===== src/rtl/beat_seq_pkg.sv =====
// Shared definitions for the beat sequencer: run-state encoding,
// default geometry and an index-width helper.
package beat_seq_pkg;

  localparam int DEF_NUM_TRACKS = 4;
  localparam int DEF_STEPS      = 16;
  localparam int DEF_DIV_WIDTH  = 26;

  // Encoding is visible on run_state, so the values are pinned.
  typedef enum logic [1:0] {
    STOPPED = 2'd0,
    RUNNING = 2'd1,
    PAUSED  = 2'd2
  } run_state_e;

  // Width of an index into n entries; never narrower than one bit.
  function automatic int idx_width(input int n);
    return (n > 1) ? $clog2(n) : 1;
  endfunction

endpackage


===== src/rtl/tempo_divider.sv =====
// Beat-period divider. Counts clock cycles while running and raises
// tick for the cycle in which the count has reached tempo_div. The
// compare is ">=" so that lowering tempo_div below the current count
// ticks at once instead of wrapping through the whole counter range.
module tempo_divider
  import beat_seq_pkg::*;
#(
  parameter int DIV_WIDTH = DEF_DIV_WIDTH
) (
  input  logic                 clock,
  input  logic                 reset,
  input  logic                 run,
  input  logic                 clear,
  input  logic [DIV_WIDTH-1:0] tempo_div,
  output logic                 tick
);

  logic [DIV_WIDTH-1:0] count;
  logic                 terminal;

  assign terminal = (count >= tempo_div);

  // A clear in the same cycle suppresses the tick: stop wins over a beat.
  assign tick = run & ~clear & terminal;

  // Count up while running, restart after each tick, hold while not running.
  always_ff @(posedge clock or posedge reset) begin
    if (reset) begin
      count <= '0;
    end else if (clear) begin
      count <= '0;
    end else if (run) begin
      if (terminal) begin
        count <= '0;
      end else begin
        count <= count + 1'b1;
      end
    end
  end

endmodule


===== src/rtl/beat_sequencer.sv =====
// Step sequencer: per-track step patterns loaded over a four-phase
// handshake, a play/pause/stop transport FSM, and registered per-track
// speaker enables following the current beat.
//
//   state   | meaning
//   --------+-----------------------------------------------------------
//   STOPPED | rewound to beat 0, divider held clear, speakers off
//   RUNNING | divider counting, beats advance on each tick, speakers on
//   PAUSED  | beat and divider count frozen, speakers off
module beat_sequencer
  import beat_seq_pkg::*;
#(
  parameter int NUM_TRACKS = DEF_NUM_TRACKS,
  parameter int STEPS      = DEF_STEPS,
  parameter int DIV_WIDTH  = DEF_DIV_WIDTH
) (
  input  logic                              clock,
  input  logic                              reset,
  input  logic [STEPS-1:0]                  pattern,
  input  logic [idx_width(NUM_TRACKS)-1:0]  track_sel,
  input  logic                              load_req,
  output logic                              load_ack,
  input  logic                              play_cmd,
  input  logic                              stop_cmd,
  input  logic [DIV_WIDTH-1:0]              tempo_div,
  output logic                              beat_tick,
  output logic [idx_width(STEPS)-1:0]       current_beat,
  output logic [NUM_TRACKS-1:0]             track_play,
  output logic [1:0]                        run_state,
  output logic [STEPS-1:0]                  pattern_view
);

  run_state_e      state;
  logic [STEPS-1:0] pattern_reg [NUM_TRACKS];

  logic div_run;
  logic div_clear;
  logic div_tick;
  logic load_fire;
  logic sel_valid;

  // track_sel may address past the last track when NUM_TRACKS is not a
  // power of two; such selects neither write nor read anything.
  assign sel_valid = (32'(track_sel) < NUM_TRACKS);

  assign div_run   = (state == RUNNING);
  assign div_clear = stop_cmd | (state == STOPPED);

  tempo_divider #(
    .DIV_WIDTH (DIV_WIDTH)
  ) u_tempo_divider (
    .clock     (clock),
    .reset     (reset),
    .run       (div_run),
    .clear     (div_clear),
    .tempo_div (tempo_div),
    .tick      (div_tick)
  );

  // A write happens only on the rising phase of the handshake; ack then
  // blocks further writes until the requester has dropped load_req.
  assign load_fire = load_req & ~load_ack;

  // Pattern storage and four-phase load handshake, live in every state.
  always_ff @(posedge clock or posedge reset) begin
    if (reset) begin
      load_ack <= 1'b0;
      for (int t = 0; t < NUM_TRACKS; t++) begin
        pattern_reg[t] <= '0;
      end
    end else begin
      if (load_fire) begin
        load_ack <= 1'b1;
        if (sel_valid) begin
          pattern_reg[track_sel] <= pattern;
        end
      end else if (!load_req) begin
        load_ack <= 1'b0;
      end
    end
  end

  // Red LED view of the selected track's stored pattern.
  always_comb begin
    pattern_view = '0;
    if (sel_valid) begin
      pattern_view = pattern_reg[track_sel];
    end
  end

  // Transport FSM with registered beat position, tick and speaker enables.
  always_ff @(posedge clock or posedge reset) begin
    if (reset) begin
      state        <= STOPPED;
      current_beat <= '0;
      beat_tick    <= 1'b0;
      track_play   <= '0;
    end else begin
      // div_tick is already masked by stop_cmd through the divider clear.
      beat_tick <= div_tick;

      for (int t = 0; t < NUM_TRACKS; t++) begin
        track_play[t] <= (state == RUNNING) & pattern_reg[t][current_beat];
      end

      if (stop_cmd) begin
        state        <= STOPPED;
        current_beat <= '0;
      end else begin
        if (div_tick) begin
          current_beat <= current_beat + 1'b1;
        end
        if (play_cmd) begin
          case (state)
            STOPPED: state <= RUNNING;
            RUNNING: state <= PAUSED;
            PAUSED:  state <= RUNNING;
            default: state <= STOPPED;
          endcase
        end
      end
    end
  end

  assign run_state = state;

endmodule


===== config.mk =====
export PLATFORM = asap7
export DESIGN_NAME = beat_sequencer
export DESIGN_NICKNAME = d
export VERILOG_FILES = /design/src/rtl/beat_seq_pkg.sv /design/src/rtl/tempo_divider.sv /design/src/rtl/beat_sequencer.sv
export SDC_FILE = /design/constraint.sdc
export NUM_CORES = 1
export LEC_CHECK = 0
export ABC_AREA = 1
export BUFFER_PORTS_ARGS = -buffer_cell BUFx2_ASAP7_75t_R
export CAP_MARGIN = 40
export CORE_MARGIN = 0.5
export CORE_UTILIZATION = 55
export CORNER = BC
export DETAILED_ROUTE_END_ITERATION = 16
export PLACE_DENSITY = 0.77
export SETUP_SLACK_MARGIN = 2.0
export SYNTH_ARGS = -nofsm -noshare
export SYNTH_HDL_FRONTEND = slang
export SYNTH_SLANG_ARGS = --single-unit

===== constraint.sdc =====
# times in ps, capacitances in fF
create_clock -name clock -period 290 [get_ports clock]
set_clock_uncertainty 10 [all_clocks]
set_input_delay 0 -clock clock [delete_from_list [all_inputs] [get_ports clock]]
set_output_delay 0 -clock clock [all_outputs]
set_load 2 [all_outputs]

==> results list, run 1 <==
* Ratio of total power to cell area: 10,000 mW/mm^2
- At the placement stage, the worst setup path has a slack of 44.9 ps.
* Min setup slack post-route: 41.0 ps
- The die covers 210 sq um.
- Final Instance Count excl. Fillers: 1,104
* Outcome: finished clean
* DR pass1 iterations: 4
- The H-tree was split into 3 levels.
- Post-CTS Repair Setup Buffers: 0
* Count of buffer and inverter cells on the critical path: 2
- The region available for standard cell placement spans 178 sq um.
- Across the VDD grid, the largest voltage drop is 3330 uV.
* Detailed placer's ending HPWL: 1340 microns
* Number of buffers added by the clock tree synthesis step: 9
* Maximum number of buffers from clock root to sink: 2
* Worst skew pair latency: 50 ps
- At the pin with the least slew margin, the transition time is 128 ps.
- Pin count of the biggest net entering global routing: 42
- Of the available clock period, the critical path in the final layout requires 85.9%.
* Most frequent CP cell: NAND2x2_ASAP7_75t_R
- Async set or reset register ratio after synthesis: 100%
* Critical path launch point type: flop
- TritonCTS built the clock tree.
- Final Slew Violations: 0
- Number of buffers inserted by port buffering: 76
- The detailed router finished its first iteration with 172 violations.
- Each instance of the synthesized netlist takes up on average 0.130 sq um.
- Setup violations remaining at the end of the flow were counted as 0.
- Unique masters post-synth: 30
- For flop-to-flop paths, the worst setup slack is 41 ps.
* Leakage Power: 57.3 nW
- The repair_antennas step left the layout with diodes totalling 0.
- For this block, the via count after detailed routing is 7,122.
* Global-route usage over all layers: 11.4%
- For this run, design rule violations remaining after detail routing come to 0.
- Final RePlAce weighted congestion: 0.572
* Ordered list of cells on the worst path: XNOR2x1, NOR2x2, NAND2x2, INVx3, NAND2x2, NOR2x2, NAND2x2, NAND2x1, OAI21x1, BUFx3, AND2x4
- Final min period: 249 ps
- The count of nets left with antenna violations once routing finished came out at 0.
- Via-per-instance ratio: 6.45
- For this run, the number of Yosys warnings is 1.
- The path class of the tightest hold or removal check is in2reg.
- The register with the most flip-flops in the layout has 64 of them.
- Slowest library cell on the worst path: DFFASRHQNx1_ASAP7_75t_R
* Capturing point of the worst reg2reg path: u_tempo_divider.count[11]
- Synthesized instance count: 768
- At the end of the flow, the number of nets in the layout was 1,050.
* Cell area after technology mapping: 100 sq um
- Setup TNS: 0 ps
- After synthesis the netlist holds a flip-flop and latch count of 102.
- MaxCap Viol Count: 0
* Worst Path Arrival: 276 ps
* Wire length of the first global-routing pass: 3100 microns
- Maximum operating frequency: 4.02 GHz
* Crit end category: flop
- Clk pin slew, worst setup/hold paths: 24 ps
- STA puts the critical path data required time at 317 ps.
* Number of rows created at floorplan: 49
- The design draws 1.19 mW.
- Of the synthesized area, sequential elements account for 38.6%.
- Max Fanout on Critical Path: 12
- The worst register-to-register path has a depth of 11.
- Routed wirelength normalized by instance count: 1.70 microns
- Endpoint of the worst hold-timing path: pattern_reg[4]
- Once the floorplan was initialized, standard cells occupied 56.3% of the core.
- The largest single stage delay on the critical path is 62 ps.
* Detailed-route wire length: 1870 microns
- Area overhead of the layout relative to synthesis: 18.0%
- The clock drives 102 sinks.
- Broken down by cell family, the worst path's largest delay share belongs to simple AND/OR/NAND/NOR gates.
- The die is 14.5 microns tall.
- Global routing finished with a remaining overflow of 0.
* Top_reg_cell synth: DFFASRHQNx1_ASAP7_75t_R
- Num ports: 77
- Vias in the first global route: 6,666
* Final Hold Vio Count: 0
- The critical path is of the reg2reg type.
* CTS-repair resized insts: 0
* Core utilization of the finished layout: 66.4%
* Dpl cells: 1,017
- Startpoint of the tightest hold check path: pattern[4]
- Number of stages on the worst hold path: 7
- The worst register-to-register path begins at u_tempo_divider.count[22].
- Relative slew margins: 59.9%
- Clock root buffer: BUFx4_ASAP7_75t_R
- Share of layout cells above drive strength 1: 31.1%
- RSZ-0062 raised after global routing: false
- Floorplan die width: 14.5 microns
[power breakdown]
| group | internal [mW] | leakage, nW | switching (mW) | total, mW |
|---|---|---|---|---|
| Sequential | 0.465 | 11.0 | 0.0326 | 0.498 |
| Combinational | 0.166 | 44.6 | 0.182 | 0.348 |
| Clock | 0.159 | 1.66 | 0.181 | 0.341 |
[metrics by stage]
stage	cell area, sq um	hold WS (ps)
after floorplan	105	-9.04
after global placement	111	-8.33
after detailed placement	111	-7.83
after CTS	118	0.596
after global routing	118	0.653
final	118	1.80
[cell type report]
class,count,area (sq um)
clock buffers,13,1.74
inverters,126,5.66
well taps,98,2.86
clock inverters,3,0.277
repair buffers,160,11.9
multi-input cells,500,52.5
tie cells,102,4.46
fillers,989,59.8
flip-flops and latches,102,38.7
[worst register-to-register path: cells and delay by family, from the launching register on]
family / cells / stage delay [ps]
and+or+nand+nor: 7 / 88
DFF: 1 / 62
buffers and inverters: 2 / 35
xor gates and xnor gates: 1 / 26
AOI/OAI and AO/OA: 1 / 15
[how the worst max path moves through the flow]
stage | startpoint | end | slack [ps] | depth (start not counted)
after floorplan | u_tempo_divider.count[0] | u_tempo_divider.count[15] | 59 | 9
after global placement | u_tempo_divider.count[0] | u_tempo_divider.count[15] | 49 | 9
after detailed placement | u_tempo_divider.count[0] | u_tempo_divider.count[15] | 45 | 9
after CTS | u_tempo_divider.count[0] | u_tempo_divider.count[15] | 41 | 9
after global routing | u_tempo_divider.count[0] | u_tempo_divider.count[15] | 30 | 9
final | u_tempo_divider.count[22] | u_tempo_divider.count[11] | 41 | 11
[cells in the final DEF, fill, tap and decap left out, types with 10 or more instances in the layout]
| cell | synthesis | final |
|---|---|---|
| AO221x1_ASAP7_75t_R | 16 | 16 |
| XNOR2x2_ASAP7_75t_R | 10 | 10 |
| DFFASRHQNx1_ASAP7_75t_R | 102 | 102 |
| OA21x2_ASAP7_75t_R | 41 | 41 |
| AOI21x1_ASAP7_75t_R | 23 | 23 |
| AO21x1_ASAP7_75t_R | 123 | 123 |
| NOR2x1_ASAP7_75t_R | 112 | 112 |
| XOR2x2_ASAP7_75t_R | 23 | 23 |
| BUFx2_ASAP7_75t_R | 33 | 147 |
| NAND3x1_ASAP7_75t_R | 10 | 10 |
| TIEHIx1_ASAP7_75t_R | 1 | 102 |
| NAND2x1_ASAP7_75t_R | 35 | 35 |
| BUFx3_ASAP7_75t_R | 1 | 12 |
| INVx1_ASAP7_75t_R | 119 | 118 |
| AO22x1_ASAP7_75t_R | 16 | 16 |
| AND2x2_ASAP7_75t_R | 24 | 24 |
| OAI21x1_ASAP7_75t_R | 10 | 10 |
[logic make-up after synthesis]
kind of cell | share of synthesized area (%)
AND/OR/NAND/NOR | 23.0
flip-flops | 38.6
buffers and inverters | 8.86
XOR/XNOR | 6.16
AO/OA/AOI/OAI | 23.4
other | 0.0437
[synthesized netlist by cell type (6+ instances only)]
| cell | n | area (sq um) |
|---|---|---|
| DFFASRHQNx1_ASAP7_75t_R | 102 | 38.7 |
| XNOR2x2_ASAP7_75t_R | 10 | 1.60 |
| INVx1_ASAP7_75t_R | 119 | 5.21 |
| BUFx2_ASAP7_75t_R | 33 | 2.41 |
| NOR2x2_ASAP7_75t_R | 8 | 1.17 |
| NOR2x1_ASAP7_75t_R | 112 | 9.80 |
| NOR3x1_ASAP7_75t_R | 8 | 1.28 |
| OA21x2_ASAP7_75t_R | 41 | 4.18 |
| NAND2x1_ASAP7_75t_R | 35 | 3.06 |
| AO21x1_ASAP7_75t_R | 123 | 10.8 |
| OR2x2_ASAP7_75t_R | 9 | 0.787 |
| AND2x4_ASAP7_75t_R | 8 | 1.17 |
| NAND3x1_ASAP7_75t_R | 10 | 1.60 |
| AO22x1_ASAP7_75t_R | 16 | 2.10 |
| XOR2x2_ASAP7_75t_R | 23 | 3.69 |
| AND3x1_ASAP7_75t_R | 6 | 0.525 |
| AOI21x1_ASAP7_75t_R | 23 | 2.68 |
| OAI21x1_ASAP7_75t_R | 10 | 1.17 |
| AO221x1_ASAP7_75t_R | 16 | 2.33 |
| AND2x2_ASAP7_75t_R | 24 | 2.10 |
| NAND2x2_ASAP7_75t_R | 6 | 0.875 |
[routing by layer]
layer  routed length [microns]  global-route usage [%]  vias to the layer above
M1                           -                       -                     2810
M2                         700                    27.1                     3857
M3                         959                    23.6                      408
M4                         178                    1.94                       43
M5                          35                    2.73                        2
M6                           0                       0                        2
M7                           0                       0                        -
[timing repair]
action,CTS,global route
endpoints found under the hold margin,119,0
setup endpoints to repair,0,0
hold buffers,71,0
Note: power is estimated with default switching activity, not from simulation.
==> run 2: changes to the inputs <==
- CTS_BUF_LIST: default -> BUFx4_ASAP7_75t_R BUFx8_ASAP7_75t_R
==> results list, run 2 (synthesized netlist as in run 1, its figures left out) <==
- The effective utilization at floorplan was 56.3% (unchanged).
* Worst Path Arrival: 277 ps (was 276 ps)
* Detailed placer's ending HPWL: 1340 microns (unchanged)
- The total of cells resized after clock tree synthesis came to 0 (unchanged).
- The internal portion of total power was 746 uW (was 791 uW).
- The first-pass GRT wire length came to 3100 microns (about the same).
- Ordered list of cells on the worst path: NOR2x1, INVx1, NOR2x1, NAND3x1, NOR3x1, NAND2x1, NOR2x1, XOR2x2, AND2x4 (was XNOR2x1, NOR2x2, NAND2x2, INVx3, NAND2x2, NOR2x2, NAND2x2, NAND2x1, OAI21x1, BUFx3, AND2x4)
- Sum of M3 wire segment lengths after detailed routing: 969 microns (was 959 microns)
- Number of flip-flops in the largest register: 64 (unchanged)
- The average wire length per cell after detail routing was 1.70 microns (about the same).
- The final wirelength came to 1880 microns (was 1870 microns).
- The minimum period implied by the final worst setup slack is 249 ps (about the same).
- The proportion of total power due to net switching is 34.7% (was 33.4%).
- The maximum vdd drop was 3330 uV (about the same).
- Via-per-instance ratio: 6.49 (was 6.45)
- Number of buffers inserted by port buffering: 76 (unchanged)
- The total track usage is 11.4% (about the same).
* Number of rows created at floorplan: 49 (unchanged)
- The M4 layer wire length in the routed design came to 174 microns (was 178 microns).
* Slowest cell delay on critical path: 55 ps (was 62 ps)
- The buffers inserted during post-CTS setup optimization came to 0 (unchanged).
- Critical path start-end classification: reg2reg (unchanged)
* Number of buffers added by the clock tree synthesis step: 9 (unchanged)
* Final RePlAce weighted congestion: 0.572 (unchanged)
- Max Fanout on Critical Path: 4 (was 12)
* Clock root buffer: BUFx4_ASAP7_75t_R (unchanged)
* RSZ-0062 raised after global routing: false (unchanged)
* Core utilization of the finished layout: 66.2% (was 66.4%)
- Fin crit share: 86.0% (was 85.9%)
- # DRC: 0 (unchanged)
* Maximum operating frequency: 4.01 GHz (was 4.02 GHz)
* Critical path launch point type: flop (unchanged)
* Hold Crit Class: in2reg (unchanged)
* Relative slew margins: 60.5% (was 59.9%)
- Commonest cells after routing, fill and taps aside: BUFx2_ASAP7_75t_R (147), AO21x1_ASAP7_75t_R (123), INVx1_ASAP7_75t_R (118), NOR2x1_ASAP7_75t_R (112) (unchanged)
- The required time of the critical path came to 317 ps (about the same).
* Final Slew Violations: 0 (unchanged)
- Total setup violations reported at the end of the flow: 0 (unchanged)
* Switching power: 397 uW (was 396 uW)
- The leading cell type in the layout, fill and taps excluded was BUFx2_ASAP7_75t_R (unchanged).
* Share of layout cells above drive strength 1: 31.1% (unchanged)
- Share of total power in sequential cells: 43.5% (was 41.9%)
- The final layout net count was 1,050 (unchanged).
- Pin count of the biggest net entering global routing: 42 (unchanged)
- GRT Residual Overflow: 0 (unchanged)
- Setup TNS: 0 ps (unchanged)
- The iteration count of the initial detailed-routing pass came to 4 (unchanged).
- The cell type group with the largest total delay on the critical path is simple AND/OR/NAND/NOR gates (unchanged).
- The cell occurring most often along the worst timing path was NOR2x1_ASAP7_75t_R (was NAND2x2_ASAP7_75t_R).
- Final Hold Vio Count: 0 (unchanged)
- Vertical extent of the die: 14.5 microns (unchanged)
* Crit end category: flop (unchanged)
- The signed area change from the synthesized netlist to the final layout was 17.6% (was 18.0%).
- The iteration-0 DRC count of the detailed router was 198 (was 172).
- The portion of total power attributed to combinational logic was 30.4% (was 29.3%).
- The part of the total power dissipated in the clock network is 26.0% (was 28.7%).
* Vias after detailed routing: 7,162 (was 7,122)
- Vias in the first global route: 6,652 (was 6,666)
- Outcome: finished clean (unchanged)
* Clk pin slew, worst setup/hold paths: 23 ps (was 24 ps)
- Count of buffer and inverter cells on the critical path: 1 (was 2)
- The clock tree from TritonCTS is built (unchanged).
- The number of violations of the max-capacitance limit is 0 (unchanged).
- The residual antenna-violating net count after detailed routing came to 0 (unchanged).
* Slowest library cell on the worst path: DFFASRHQNx1_ASAP7_75t_R (unchanged)
* Leakage Power: 56.9 nW (was 57.3 nW)
- Detailed-routing wirelength on M2: 699 microns (was 700 microns)
- Floorplan Core Area: 178 sq um (unchanged)
- Slew at the pin closest to its max-slew limit: 126 ps (was 128 ps)
* Num ports: 77 (unchanged)
- Ratio of total power to cell area: 9710 mW/mm^2 (was 10,000 mW/mm^2)
- Num Clock Sinks: 102 (unchanged)
- Die area: 210 sq um (unchanged)
- Floorplan die width: 14.5 microns (unchanged)
* Worst skew pair latency: 50 ps (about the same)
* Post-cts hold buffer count: 71 (unchanged)
- The maximum level of the CTS H-tree was 3 (unchanged).
- Maximum number of buffers from clock root to sink: 2 (unchanged)
- The number of diodes came to 0 (unchanged).
[run 2: power by group through the flow]
stage          Sequential, mW  Clock, mW  Combinational [mW]
4_1_cts                 0.498      0.300               0.347
5_1_grt                 0.501      0.316               0.366
3_3_place_gp            0.509          0               0.323
6_report                0.498      0.298               0.348
3_5_place_dp            0.510          0               0.325
2_1_floorplan           0.507          0               0.259
[run 2: path summary, 6_finish.rpt]
path                                            from  cells past startpoint                        end  slack [ps]
hold / removal                            pattern[4]                      7             pattern_reg[4]           2
setup / recovery            u_tempo_divider.count[0]                      9  u_tempo_divider.count[15]          41
min in group asynchronous                      reset                      7            pattern_reg[17]           9
max in group asynchronous                      reset                      7                   load_ack         210
hold reg to reg            u_tempo_divider.count[25]                      1  u_tempo_divider.count[25]          37
setup reg to reg            u_tempo_divider.count[0]                      9  u_tempo_divider.count[15]          41
[run 2: worst min-delay path, stage by stage]
cell,delay [ps]
BUFx2_ASAP7_75t_R,10
BUFx2_ASAP7_75t_R,12
BUFx2_ASAP7_75t_R,12
INVx1_ASAP7_75t_R,5
BUFx2_ASAP7_75t_R,16
NOR2x1_ASAP7_75t_R,9
AO21x1_ASAP7_75t_R,13
[run 2: final cells by class]
class	instances	area, sq um
clock buffer	11	1.27
tap	98	2.86
tie	102	4.46
multi-input combinational	500	52.5
timing repair buffer	160	11.9
inverter	126	5.66
clock inverter	5	0.394
fill	991	60.2
sequential	102	38.7
[run 2: per-stage QoR]
| stage | setup WS (ps) | area, sq um | power, mW | cells | hold WS, ps |
|---|---|---|---|---|---|
| floorplan | 58.5 | 105 | 0.766 | 869 | -9.04 |
| CTS | 41.2 | 118 | 1.14 | 1104 | 0.596 |
| global route | 30.2 | 118 | 1.18 | 1104 | 0.653 |
| global placement | 48.6 | 111 | 0.832 | 1017 | -8.33 |
| detailed placement | 44.9 | 111 | 0.834 | 1017 | -7.83 |
| finish | 40.6 | 118 | 1.14 | 1104 | 2.02 |
[run 2: routing by layer]
| layer | track usage, % | share of wire (%) |
|---|---|---|
| M2 | 27.2 | 37 |
| M3 | 23.5 | 52 |
| M4 | 1.94 | 9.3 |
| M5 | 2.73 | 1.9 |
| M6 | 0 | 0 |
| M7 | 0 | 0 |
